<file path="src/rtl/mod6_counter_if.sv">
// Pin bundle for the mod6_counter user block: harness-driven inputs and
// the three output buses of the standard TT pin set.
interface mod6_counter_if;
  logic       ena;
  logic [7:0] ui_in;
  logic [7:0] uio_in;
  logic [7:0] uo_out;
  logic [7:0] uio_out;
  logic [7:0] uio_oe;

  // Harness / testbench side
  modport master (
    output ena,
    output ui_in,
    output uio_in,
    input  uo_out,
    input  uio_out,
    input  uio_oe
  );

  // User design side
  modport slave (
    input  ena,
    input  ui_in,
    input  uio_in,
    output uo_out,
    output uio_out,
    output uio_oe
  );
endinterface

</file>
<file path="src/rtl/mod6_counter.sv">
// Modulo-6 up/down counter with clear, clamped parallel load, seven-segment
// decode, a one-cycle wrap pulse and a 4-bit wrap tally. All outputs come
// straight from registers (or a decoder fed only by registers), so there is
// no combinational path from ui_in to any pin.
module mod6_counter (
  input  logic clk,
  input  logic rst_n,          // active-high asynchronous reset despite the name
  mod6_counter_if.slave bus
);

  // Input field decode
  logic       cnt_en;
  logic       dir;
  logic       load;
  logic [2:0] load_val;
  logic       clear;

  assign cnt_en   = bus.ui_in[0];
  assign dir      = bus.ui_in[1];
  assign load     = bus.ui_in[2];
  assign load_val = bus.ui_in[5:3];
  assign clear    = bus.ui_in[6];

  // ui_in[7] and all of uio_in are intentionally ignored
  logic unused_inputs;
  assign unused_inputs = &{1'b0, bus.ui_in[7], bus.uio_in};

  // State
  logic [2:0] count_reg, count_next;
  logic       wrap_reg,  wrap_next;
  logic [3:0] tally_reg, tally_next;
  logic       dir_reg;

  // Next-state selection: clear > load > count up/down > hold
  always_comb begin
    count_next = count_reg;
    wrap_next  = 1'b0;
    tally_next = tally_reg;

    if (clear) begin
      count_next = 3'd0;
    end else if (load) begin
      // Out-of-range load values fold back into 0..5 (6 -> 0, 7 -> 1)
      if (load_val <= 3'd5) begin
        count_next = load_val;
      end else if (load_val == 3'd6) begin
        count_next = 3'd0;
      end else begin
        count_next = 3'd1;
      end
    end else if (cnt_en && !dir) begin
      if (count_reg == 3'd5) begin
        count_next = 3'd0;
        wrap_next  = 1'b1;
        tally_next = tally_reg + 4'd1;
      end else if (count_reg > 3'd5) begin
        // Illegal state recovery: step straight to 0, no wrap reported
        count_next = 3'd0;
      end else begin
        count_next = count_reg + 3'd1;
      end
    end else if (cnt_en && dir) begin
      if (count_reg == 3'd0) begin
        count_next = 3'd5;
        wrap_next  = 1'b1;
        tally_next = tally_reg + 4'd1;
      end else if (count_reg > 3'd5) begin
        count_next = 3'd0;
      end else begin
        count_next = count_reg - 3'd1;
      end
    end
  end

  // State registers; ena low freezes everything, including a pending wrap pulse
  always_ff @(posedge clk or posedge rst_n) begin
    if (rst_n) begin
      count_reg <= 3'd0;
      wrap_reg  <= 1'b0;
      tally_reg <= 4'd0;
      dir_reg   <= 1'b0;
    end else if (bus.ena) begin
      count_reg <= count_next;
      wrap_reg  <= wrap_next;
      tally_reg <= tally_next;
      dir_reg   <= dir;
    end
  end

  // Seven-segment decode of the registered count (bit0 = a); blank when illegal
  logic [6:0] seg;
  always_comb begin
    seg = 7'h00;
    case (count_reg)
      3'd0:    seg = 7'h3F;
      3'd1:    seg = 7'h06;
      3'd2:    seg = 7'h5B;
      3'd3:    seg = 7'h4F;
      3'd4:    seg = 7'h66;
      3'd5:    seg = 7'h6D;
      default: seg = 7'h00;
    endcase
  end

  assign bus.uo_out  = {wrap_reg, seg};
  assign bus.uio_out = {tally_reg, dir_reg, count_reg};

  // Every bidirectional pin is an output
  genvar gi;
  generate
    for (gi = 0; gi < 8; gi++) begin : g_oe
      assign bus.uio_oe[gi] = 1'b1;
    end
  endgenerate

endmodule

</file>
<file path="src/flat_wrapper.sv">
// flat-port wrapper written by rule: the top's interface ports become plain ports
module mod6_counter_flat 
  (clk, rst_n, bus_ena, bus_ui_in, bus_uio_in, bus_uo_out, bus_uio_out, bus_uio_oe);
  mod6_counter_if bus_i ();
  input  logic clk;
  input  logic rst_n;
  input wire logic [$bits(bus_i.ena)-1:0] bus_ena;
  input wire logic [$bits(bus_i.ui_in)-1:0] bus_ui_in;
  input wire logic [$bits(bus_i.uio_in)-1:0] bus_uio_in;
  output wire logic [$bits(bus_i.uo_out)-1:0] bus_uo_out;
  output wire logic [$bits(bus_i.uio_out)-1:0] bus_uio_out;
  output wire logic [$bits(bus_i.uio_oe)-1:0] bus_uio_oe;
  assign bus_i.ena = bus_ena;
  assign bus_i.ui_in = bus_ui_in;
  assign bus_i.uio_in = bus_uio_in;
  assign bus_uo_out = bus_i.uo_out;
  assign bus_uio_out = bus_i.uio_out;
  assign bus_uio_oe = bus_i.uio_oe;
  mod6_counter u_core (.clk(clk), .rst_n(rst_n), .bus(bus_i));
endmodule
</file>
<file path="config.mk">
export PLATFORM = ihp-sg13g2
export DESIGN_NAME = mod6_counter_flat
export DESIGN_NICKNAME = d
export VERILOG_FILES = /design/src/rtl/mod6_counter_if.sv /design/src/rtl/mod6_counter.sv /design/src/flat_wrapper.sv
export SDC_FILE = /design/constraint.sdc
export NUM_CORES = 1
export LEC_CHECK = 0
export BUFFER_PORTS_ARGS = -buffer_cell sg13g2_buf_1
export CAP_MARGIN = 20
export CORE_AREA = 25 25 88 91
export DETAILED_ROUTE_END_ITERATION = 7
export DIE_AREA = 0 0 113 116
export HOLD_SLACK_MARGIN = 0.06
export PLACE_DENSITY = 0.57
export SYNTH_ARGS = -nofsm -noshare
export SYNTH_HDL_FRONTEND = slang
export SYNTH_SLANG_ARGS = --single-unit
</file>
<file path="constraint.sdc">
create_clock -name clk -period 1.45 [get_ports clk]
set_input_delay 0.145 -clock clk [delete_from_list [all_inputs] [get_ports clk]]
set_output_delay 0.145 -clock clk [all_outputs]
set_load 0.03 [all_outputs]
</file>
==> metrics.md, run 1 <==
| Metric | Value |
|---|---|
| GP Congestion | `0.513` |
| CTS H-Tree Depth | `1` |
| Final hold viol count | `0` |
| PwrDens | `544 nW/µm²` |
| Post-CTS Setup Bufs | `0` |
| Primary FF master, synth | `dfrbpq_1` |
| Setup TNS | `0 ns` |
| Core box area | `about 4000 µm²` |
| First-pass GRT wire length | `roughly 4.4 mm` |
| Mapped Area | `between 1000 and 1500 µm²` |
| Starting DRC count in detailed routing | `28` |
| CP Launch Type | `flop` |
| Total I/O pin count | `43` |
| Slowest stage delay, CP | `roughly 0.25 ns` |
| Status | `completed` |
| Num rows | `17` |
| Unrepaired setup endpoints after global routing | `false` |
| Syn. warnings | `1` |
| Final Instance Area | `between 1000 and 1500 µm²` |
| Total die area | `13100 µm²` |
| Final setup vio count | `0` |
| # diodes | `0` |
| Crit path max-delay cell type | `dfrbpq_1` |
| Crit path time final | `around 1.2 ns` |
| TritonCTS clock tree | `done` |
| Die width | `113 µm` |
| Vias | `just over 600` |
| Worst-path cell chain | `buf_2, nor2b_1, xnor2_1, buf_1` |
| Slew margin rel. | `between 90% and 100%` |
| Clock skew | `~0.0034 ns` |
| Cts hold-fix bufs | `0` |
| Max FFs per register | `4` |
| Peak Freq | `861 MHz` |
| Placement Setup Slack | `approximately 0.42 ns` |
| CTS buffer count | `3` |
| Starting Density | `around a third` |
| Die Height | `around 120 µm` |
| Synth cell count leaders | `buf_1, dfrbpq_1, nor2b_1, o21ai_1` |
| Maximum capacitance violations | `0` |
| Mean number of vias per cell | `~5.2` |
| Max Slew Vio Count | `0` |
| Mapped Cells | `90` |
| Fillers | `280` |
| DRT antenna net count | `0` |
| Setup slack after layout | `~0.29 ns` |
| Cell taking the most area after synthesis | `dfrbpq_1` |
| Input/output buffers | `25` |
| Placed Area | `1400 µm²` |
| Setup CP Type | `flop to primary output` |
| Per-cell routed wire length | `between 20 and 25 µm` |
| Register clock-pin slew on the reported worst setup and hold paths | `about 0.060 ns` |
| Drt first pass iters | `4` |
| Max VDD drop | `between 1.5 and 2 mV` |
| Worst EP arrival | `1.02 ns` |
| Clock buffer depth | `2` |
| Share of cells above drive strength 1 | `5.93%` |
| Tapcells | `0` |
| Post-synth top area share | `between 30% and 40%` |
| Top post-synthesis cells by area | `dfrbpq_1, nor2b_1, buf_1` |
| Sequential fraction of the synthesis area | `roughly 34%` |
| Worst hold path type | `input pin to flop` |
| NumNets Final | `roughly 140` |
| Pin count of the biggest net entering global routing | `9` |
| Initial antenna violation count | `0` |
| Total grt overflow | `0` |
| Avg Cell Area, Syn | `between 10 and 15 µm²` |
| Area Overhead vs Synth | `11.6%` |
| Synthesis-stage register bit count | `9` |
| Data required, critical path | `~1.3 ns` |
| Final HPWL DP | `between 2 and 2.5 mm` |
| GRT Resource Usage Total | `3.14%` |
| Actual slew at the worst max-slew pin | `between 0.15 and 0.2 ns` |
| Synth cell types | `28` |
| Post-cts resize count | `0` |
| Setup crit end kind | `primary output` |
| Worst-Skew Late Latency | `about 0.16 ns` |
| Most frequent cell after synthesis | `buf_1` |
| Clock sinks | `9` |
| Vias in the first global route | `694` |
| DRC violation count after routing | `0` |
| Clock root buffer | `buf_2` |
| Static Leak | `between 150 and 200 nW` |
| Tcrit/Tclk final | `80.1%` |
| Max-fanout violation count | `0` |
| Drt total wl | `roughly 2.8 mm` |
| Critical path peak fanout | `8` |
==> per-layer routing <==
metal	up-vias	wire length, µm	track usage (%)
Metal1	347	-	-
Metal2	264	1390	7.63
Metal3	6	1350	5.15
Metal4	0	43	0
Metal5	-	0	0
==> area by class of cell <==
type                       instances  area [µm²]  area share, %
clock buffer                       3        27.2           1.90
clock inverter                     1        5.44          0.380
inverter                           4        21.8           1.52
multi-input combinational         61         644           45.0
sequential                         9         441           30.8
tie                                8        58.1           4.06
timing repair buffer              32         234           16.3
==> path summary, 6_finish.rpt <==
kind / from / slack, ns / end / depth (start not counted)
hold / removal: bus_ui_in[1] / 0.19 / u_core.dir_reg$_DFFE_PP0P_ / 2
max in group asynchronous: rst_n / 0.96 / u_core.count_reg[1]$_DFFE_PP0P_ / 3
setup / recovery: u_core.count_reg[0]$_DFFE_PP0P_ / 0.29 / bus_uo_out[0] / 4
setup reg to reg: u_core.count_reg[0]$_DFFE_PP0P_ / 0.42 / u_core.count_reg[1]$_DFFE_PP0P_ / 5
hold reg to reg: u_core.tally_reg[3]$_DFFE_PP0P_ / 0.29 / u_core.tally_reg[3]$_DFFE_PP0P_ / 1
min in group asynchronous: rst_n / 0.24 / u_core.tally_reg[1]$_DFFE_PP0P_ / 2
==> cells in the final DEF (no fill, tap or decap), types with 4 or more instances in the layout <==
cell type  count
xnor2_1        5
buf_1         31
nor2b_1        9
a221oi_1       4
nand2b_1       4
a21oi_1        4
o21ai_1        6
nand2_1        4
nor2_1         5
buf_2          4
dfrbpq_1       9
inv_1          5
tiehi          8
==> worst max-delay path, delay by kind of cell, from the launching register on <==
kind | cells | cell delay (ns)
flops | 1 | 0.25
buf+inv | 2 | 0.32
simple gates | 1 | 0.16
xor+xnor | 1 | 0.12
==> per-stage QoR <==
step	util [%]	hold WS (ns)	cells	total power, W
CTS	35.7	0.188	118	0.000791
global placement	34.9	0.269	114	0.000691
global route	35.7	0.208	118	0.000829
floorplan	-	0.226	97	0.000629
finish	35.7	0.191	118	0.000779
detailed placement	34.9	0.279	114	0.000695
==> cells by family after synthesis <==
kind of cell | after synthesis | share of synthesized area [%]
AO/OA/AOI/OAI | 16 | 13.4
XOR/XNOR | 6 | 6.79
buffers and inverters | 19 | 14.9
flip-flops | 9 | 34.4
multiplexers | 2 | 2.83
other | 1 | 0.566
AND/OR/NAND/NOR | 37 | 27.2
==> power breakdown <==
| group | total, W | internal [W] | switching (W) |
|---|---|---|---|
| registers | 0.000420 | 0.000393 | 0.0000264 |
| clock network | 0.0000967 | 0.0000431 | 0.0000534 |
| logic | 0.000262 | 0.0000874 | 0.000175 |
| total | 0.000779 | 0.000524 | 0.000255 |
Power figures use the tool's default switching activity.
==> run 2, diff against run 1 <==
--- a/config.mk
+++ b/config.mk
@@ -5,13 +5,14 @@
 export SDC_FILE = /design/constraint.sdc
 export NUM_CORES = 1
 export LEC_CHECK = 0
+export ABC_AREA = 1
 export BUFFER_PORTS_ARGS = -buffer_cell sg13g2_buf_1
 export CAP_MARGIN = 20
 export CORE_AREA = 25 25 88 91
 export DETAILED_ROUTE_END_ITERATION = 7
 export DIE_AREA = 0 0 113 116
 export HOLD_SLACK_MARGIN = 0.06
-export PLACE_DENSITY = 0.57
+export PLACE_DENSITY = 0.55
 export SYNTH_ARGS = -nofsm -noshare
 export SYNTH_HDL_FRONTEND = slang
 export SYNTH_SLANG_ARGS = --single-unit
==> constraint.sdc (replaced) <==
create_clock -name clk -period 1 [get_ports clk]
set_input_delay 0.1 -clock clk [delete_from_list [all_inputs] [get_ports clk]]
set_output_delay 0.1 -clock clk [all_outputs]
set_load 0.03 [all_outputs]
==> run 2 against run 1 <==
  * Sequential power up 43%
  * Clock skew about the same
  * Largest power group unchanged
  * Area after synthesis down 12%
  * Highest routed layer unchanged
  * Combinational power up 33%
  * Core utilization down 0.91 points
==> metrics.md, run 2 <==
| Metric | Value |
|---|---|
| Crit path depth | `5` |
| Setup CP Type | `flop to primary output` |
| Sequential fraction of the synthesis area | `between 30 and 40%` |
| Final hold viol count | `0` |
| Syn. warnings | `1` |
| Placed Area | `~1300 µm²` |
| P_int | `0.000732 W` |
| Top post-synthesis cells by area | `dfrbpq_1, nand2_1, nand3_1` |
| Worst-Skew Late Latency | `0.15 ns` |
| Per-cell routed wire length | `around 20 µm` |
| Drt total wl | `around 2.6 mm` |
| Fillers | `~300` |
| Synthesis-stage register bit count | `9` |
| Total I/O pin count | `43` |
| Worst EP arrival | `0.80 ns` |
| Core box area | `~4000 µm²` |
| CP Launch Type | `flop` |
| Actual slew at the worst max-slew pin | `~0.23 ns` |
| Vias in the first global route | `between 600 and 700` |
| Flop pwr share | `a little under three fifths` |
| Synth cell types | `18` |
| Sw Share | `32.5%` |
| Tapcells | `0` |
| Input/output buffers | `25` |
| Worst hold path type | `input pin to flop` |
| Setup TNS | `0 ns` |
| Post-synth top area share | `approximately two fifths` |
| Mean number of vias per cell | `a little under 5` |
| PwrDens | `between 700 and 800 nW/µm²` |
| Most frequent CP cell | `buf_2` |
| Share of cells above drive strength 1 | `10.2%` |
| Initial antenna violation count | `0` |
| Cell taking the most area after synthesis | `dfrbpq_1` |
| Final Instance Area | `~1400 µm²` |
| Most frequent cell after synthesis | `nand2_1` |
| Total grt overflow | `0` |
| Peak Freq | `~1100 MHz` |
| Pin count of the biggest net entering global routing | `8` |
| Comb pwr share | `between 30% and 40%` |
| Avg Cell Area, Syn | `12.2 µm²` |
| CTS buffer count | `3` |
| Critical path peak fanout | `5` |
| Total die area | `13100 µm²` |
| TritonCTS clock tree | `done` |
| Maximum capacitance violations | `0` |
| Die Height | `roughly 120 µm` |
| Clock skew | `between 0.003 and 0.004 ns` |
| Max Slew Vio Count | `0` |
| Reg2Reg Depth | `6` |
| Crit path time final | `roughly 0.90 ns` |
| Primary FF master, synth | `dfrbpq_1` |
| Max-fanout violation count | `0` |
| Mapped Cells | `92` |
| Clk pwr share | `between 10% and 20%` |
| Worst-path cell chain | `nor2_2, buf_2, nand2_1, nand3_1, buf_2` |
| Setup crit end kind | `primary output` |
| # diodes | `0` |
| GRT Resource Usage Total | `under 10%` |
| Most common cell after layout, fill and taps aside | `buf_1` |
| Final HPWL DP | `between 2 and 2.5 mm` |
| Max FFs per register | `4` |
| Static Leak | `approximately 160 nW` |
| Slew margin rel. | `90.8%` |
| Register clock-pin slew on the reported worst setup and hold paths | `~0.050 ns` |
| Tcrit/Tclk final | `around nine tenths` |
| Slowest stage delay, CP | `0.23 ns` |
| DRT antenna net count | `0` |
| Status | `completed` |
| DRC violation count after routing | `0` |
| Data required, critical path | `roughly 0.9 ns` |
| Starting DRC count in detailed routing | `39` |
| WL Metal3 | `975 µm` |
| Critical path buffer and inverter count | `2` |
| GP Congestion | `0.519` |
| Clock sinks | `9` |
| Delay-heaviest family, CP | `flip-flops` |
| NumNets Final | `between 100 and 150` |
| Die width | `~110 µm` |
| Area Overhead vs Synth | `24.0%` |
| CTS H-Tree Depth | `1` |
| Synth cell count leaders | `nand2_1, nand3_1, buf_1, inv_1, dfrbpq_1` |
| WHS Path Cells | `3` |
| Switching pwr | `0.000352 W` |
| Drt first pass iters | `4` |
| Clock root buffer | `buf_2` |
| Metal2 wire length | `1.59 mm` |
| Commonest non-fill, non-tap cells in the layout | `buf_1, nand2_1, nand3_1` |
| Vias | `approximately 600` |
| Metal4 WL | `approximately 51 µm` |
| Max VDD drop | `between 2 and 2.5 mV` |
| Unrepaired setup endpoints after global routing | `false` |
| Mapped Area | `roughly 1100 µm²` |
| Num rows | `17` |
| Starting Density | `between 20 and 30%` |
| Clock buffer depth | `2` |
| Crit path max-delay cell type | `dfrbpq_2` |
| Final setup vio count | `0` |
| First-pass GRT wire length | `between 4 and 5 mm` |
-- run 2: cell types whose count changed in the layout (fill, tap and decap cells not counted), moves of 4 or more --
cell / before / now
nand2_1: 4 / 18
nand3_1: 3 / 14
nor2b_1: 9 / 0
inv_1: 5 / 12
a221oi_1: 4 / 0
-- run 2: final cells by class --
class,count,area (µm²),share of cell area [%]
inverters,12,70.8,5.07
flip-flops and latches,9,446,32.0
multi-input cells,59,526,37.7
repair buffers,35,261,18.7
clock inverters,1,5.44,0.390
tie cells,8,58.1,4.16
clock buffers,3,27.2,1.95
-- run 2: power by group through the flow --
stage | Sequential, W | Clock, W | Combinational, W
global placement | 0.000608 | 0 | 0.000341
CTS | 0.000603 | 0.000139 | 0.000344
global route | 0.000609 | 0.000161 | 0.000387
floorplan | 0.000651 | 0 | 0.000197
detailed placement | 0.000610 | 0 | 0.000343
finish | 0.000600 | 0.000135 | 0.000349
-- run 2: stage by stage --
stage                     util (%)  total power (W)  cells  worst slack [ns]  hold WS [ns]
after detailed placement      33.4         0.000953    121            0.0973         0.282
after floorplan                  -         0.000848     99            0.0455         0.176
after CTS                     34.3          0.00109    125            0.0303         0.122
after global routing          34.8          0.00116    127           0.00327         0.119
final                         34.8          0.00108    127            0.0957         0.123
after global placement        33.4         0.000950    121            0.0977         0.278
-- run 2: what timing repair did --
| item | in CTS | in global routing |
|---|---|---|
| setup endpoints to repair | 0 | 4 |
| gates resized for setup | 0 | 4 |
| setup buffers | 0 | 2 |
| hold buffers | 0 | 0 |
-- run 2: final timing paths --
kind                                                  from                         endpoint  slack (ns)
max                        u_core.count_reg[1]$_DFFE_PP0P_                    bus_uo_out[3]         0.1
min                                           bus_ui_in[1]       u_core.dir_reg$_DFFE_PP0P_        0.12
max reg2reg                u_core.count_reg[1]$_DFFE_PP0P_  u_core.tally_reg[2]$_DFFE_PP0P_        0.11
min reg2reg                    u_core.wrap_reg$_DFFE_PP0P_      u_core.wrap_reg$_DFFE_PP0P_        0.29
max in group asynchronous                            rst_n       u_core.dir_reg$_DFFE_PP0P_        0.57
min in group asynchronous                            rst_n  u_core.tally_reg[1]$_DFFE_PP0P_        0.28
-- run 2: metal layers --
layer	share of wire, %	vias up	global-route usage, %
Metal1	-	353	-
Metal2	61	249	7.70
Metal3	37	10	4.20
Metal4	2.0	0	0
Metal5	0	-	0
-- run 2: worst min-delay path, cell delays in order --
cell and delay (ns):
buf_1 0.05, inv_1 0.04, a21oi_1 0.05
-- run 2: kinds of logic (layout without fill, tap and decap cells) --
group                  count (synthesis)  count (layout)  synth area share [%]
AO/OA/AOI/OAI                         11              11                  9.19
XOR/XNOR                               4               4                  5.16
buffers and inverters                 23              51                  13.4
flip-flops                             9               9                  39.2
other                                  1               8                 0.645
AND/OR/NAND/NOR                       44              44                  32.4
==> run 3, diff against run 2 <==
--- a/config.mk
+++ b/config.mk
@@ -7,7 +7,6 @@
 export LEC_CHECK = 0
 export ABC_AREA = 1
 export BUFFER_PORTS_ARGS = -buffer_cell sg13g2_buf_1
-export CAP_MARGIN = 20
 export CORE_AREA = 25 25 88 91
 export DETAILED_ROUTE_END_ITERATION = 7
 export DIE_AREA = 0 0 113 116
==> constraint.sdc (replaced) <==
create_clock -name clk -period 0.8 [get_ports clk]
set_input_delay 0.08 -clock clk [delete_from_list [all_inputs] [get_ports clk]]
set_output_delay 0.08 -clock clk [all_outputs]
set_load 0.03 [all_outputs]
==> run 3 against run 2 <==
  * The flow now finishes with violations (setup timing)
  * Sequential power grew 25%
  * Clock-buffer cell count is the same
  * Core utilization increased by 4.3 points
  * Via count grew 8.8%
  * Wire length is 9.6% higher
  * Clock skew hardly changed
  * Flip-flop and latch count unchanged
  * Critical path depth fell by 1
  * Sequential share of layout area down 3.6 points
  * Combinational power up 53%
  * Largest power group unchanged
  * Highest routed layer unchanged
==> metrics.md, run 3 (synthesis gave the netlist of run 2 again) <==
| Metric | Value |
|---|---|
| Clk pwr share | `11.9%` |
| Starting Density | `28.1%` |
| Cts hold-fix bufs | `0` |
| Reg2Reg Depth | `6` |
| Worst-Skew Late Latency | `about 0.16 ns` |
| Setup crit end kind | `primary output` |
| Fillers | `approximately 300` |
| Clock skew | `0.00262 ns` |
| Clock sinks | `9` |
| Final setup vio count | `12` |
| CTS H-Tree Depth | `1` |
| Drt total wl | `around 2.9 mm` |
| Placed Area | `roughly 1400 µm²` |
| Failing checks | `setup timing` |
| Num rows | `17` |
| Comb pwr share | `between 30% and 40%` |
| Min-delay src | `bus_ui_in[1]` |
| CTS buffer count | `3` |
| CP startpoint | `u_core.count_reg[1]$_DFFE_PP0P_` |
| Peak Freq | `approximately 1100 MHz` |
| Final Instance Area | `1570 µm²` |
| PwrDens | `between 900 and 1000 nW/µm²` |
| Area Overhead vs Synth | `39.5%` |
| Static Leak | `about 150 nW` |
| Final HPWL DP | `~2.4 mm` |
| Share of cells above drive strength 1 | `just over 20%` |
| Max VDD drop | `about 11 mV` |
| Multi-input gate area | `541 µm²` |
| DRT antenna net count | `0` |
| NumNets Final | `160` |
| First-pass GRT wire length | `between 4 and 5 mm` |
| Slowest stage delay, CP | `about 0.22 ns` |
| Tcrit/Tclk final | `111%` |
| Commonest non-fill, non-tap cells in the layout | `buf_1, buf_2, nand2_1, nand3_1, inv_1` |
| Metal4 WL | `between 20 and 30 µm` |
| Switching pwr | `between 0.0004 and 0.0005 W` |
| Worst hold path type | `input pin to flop` |
| Actual slew at the worst max-slew pin | `approximately 0.20 ns` |
| Reg area | `roughly 450 µm²` |
| Final Util | `roughly two fifths` |
| P_int | `0.000986 W` |
| Starting DRC count in detailed routing | `34` |
| Most common cell after layout, fill and taps aside | `buf_1` |
| RR Startpoint | `u_core.count_reg[1]$_DFFE_PP0P_` |
| Core box area | `~4000 µm²` |
| Worst EP arrival | `0.81 ns` |
| Vias in the first global route | `roughly 660` |
| Tapcells | `0` |
| Most frequent CP cell | `buf_2` |
| Max-fanout violation count | `0` |
| Flop pwr share | `approximately half` |
| Input/output buffers | `25` |
| Total grt overflow | `0` |
| WL Metal3 | `roughly 1.1 mm` |
| GP Congestion | `between 0.4 and 0.5` |
| Metal2 wire length | `between 1.5 and 2 mm` |
| Max Slew Vio Count | `0` |
| Status | `finished, violations left` |
| Max FFs per register | `4` |
| TritonCTS clock tree | `done` |
| Total I/O pin count | `between 40 and 50` |
| Clock root buffer | `buf_2` |
| Drt first pass iters | `4` |
| DRC violation count after routing | `0` |
| Slew margin rel. | `91.9%` |
| WHS Path Cells | `3` |
| Pin count of the biggest net entering global routing | `9` |
| Sw Share | `about 32%` |
| Maximum capacitance violations | `0` |
| Mean number of vias per cell | `about 4.8` |
| Unrepaired setup endpoints after global routing | `true` |
| Setup CP Type | `flop to primary output` |
| Crit path time final | `about 0.89 ns` |
| Total die area | `13100 µm²` |
| Critical path peak fanout | `5` |
| Die width | `between 100 and 150 µm` |
| Worst-path cell chain | `buf_2, nand2_1, nand3_1, buf_2` |
| Per-cell routed wire length | `slightly above 20 µm` |
| Register clock-pin slew on the reported worst setup and hold paths | `0.05 ns` |
| Vias | `666` |
| CP Launch Type | `flop` |
| Die Height | `between 100 and 150 µm` |
| Final hold viol count | `0` |
| # diodes | `0` |
| Setup slack after layout | `-0.0886 ns` |
| Crit path max-delay cell type | `dfrbpq_2` |
| Clock buffer depth | `2` |
| Initial antenna violation count | `0` |
| Data required, critical path | `just over 0.7 ns` |
| GRT Resource Usage Total | `about 3.2%` |
[run 3: cell types whose count changed in the layout (fill, tap and decap cells not counted), sizes merged]
cell | before | now
buf | 38 | 51
[run 3: cell type report]
cell class,instances,area share [%]
Timing Repair Buffer,48,26.7
Multi-Input combinational cell,59,34.5
Clock buffer,3,1.73
Clock inverter,1,0.347
Inverter,12,4.62
Sequential cell,9,28.4
Tie cell,8,3.70
[run 3: final timing paths]
path | endpoint | slack, ns
setup / recovery | bus_uo_out[0] | -0.09
hold / removal | u_core.dir_reg$_DFFE_PP0P_ | 0.09
setup reg to reg | u_core.tally_reg[2]$_DFFE_PP0P_ | -0.06
hold reg to reg | u_core.wrap_reg$_DFFE_PP0P_ | 0.30
max in group asynchronous | u_core.tally_reg[2]$_DFFE_PP0P_ | 0.40
min in group asynchronous | u_core.count_reg[1]$_DFFE_PP0P_ | 0.28
[run 3: through the flow]
stage                     instances  total power, W  hold WS (ns)  TNS (ns)  setup WS (ns)
after floorplan                  99         0.00106         0.156    -0.598         -0.122
after global placement          131         0.00120         0.260    -0.219        -0.0565
after detailed placement        131         0.00121         0.268    -0.278        -0.0702
after CTS                       139         0.00146        0.0943    -0.739        -0.0848
after global routing            140         0.00154         0.108     -1.55         -0.155
final                           140         0.00146        0.0949    -0.624        -0.0886
[run 3: critical path: cells and delay by family, from the launching register on]
family | cells | cell delay (ns)
flops | 1 | 0.22
buf+inv | 2 | 0.24
simple gates | 2 | 0.18
[run 3: power by group through the flow]
stage               Combinational, W  Clock (W)  Sequential (W)
floorplan                   0.000247          0        0.000814
CTS                         0.000532   0.000178        0.000750
detailed placement          0.000451          0        0.000759
global route                0.000585   0.000196        0.000757
finish                      0.000533   0.000173        0.000750
global placement            0.000447          0        0.000756
[run 3: repair_timing]
item                                    CTS  global route
pin swaps                                10             3
resized for setup                        21             3
endpoints found under the setup margin   14            15
setup buffers                             5             1
[run 3: layer usage]
metal / vias to the layer above / global-route usage, % / share of wire [%]
Metal2: 276 / 8.61 / 61
Metal4: 0 / 0 / 0.91
Metal5: - / 0 / 0
Metal3: 10 / 4.54 / 38
Metal1: 380 / - / -
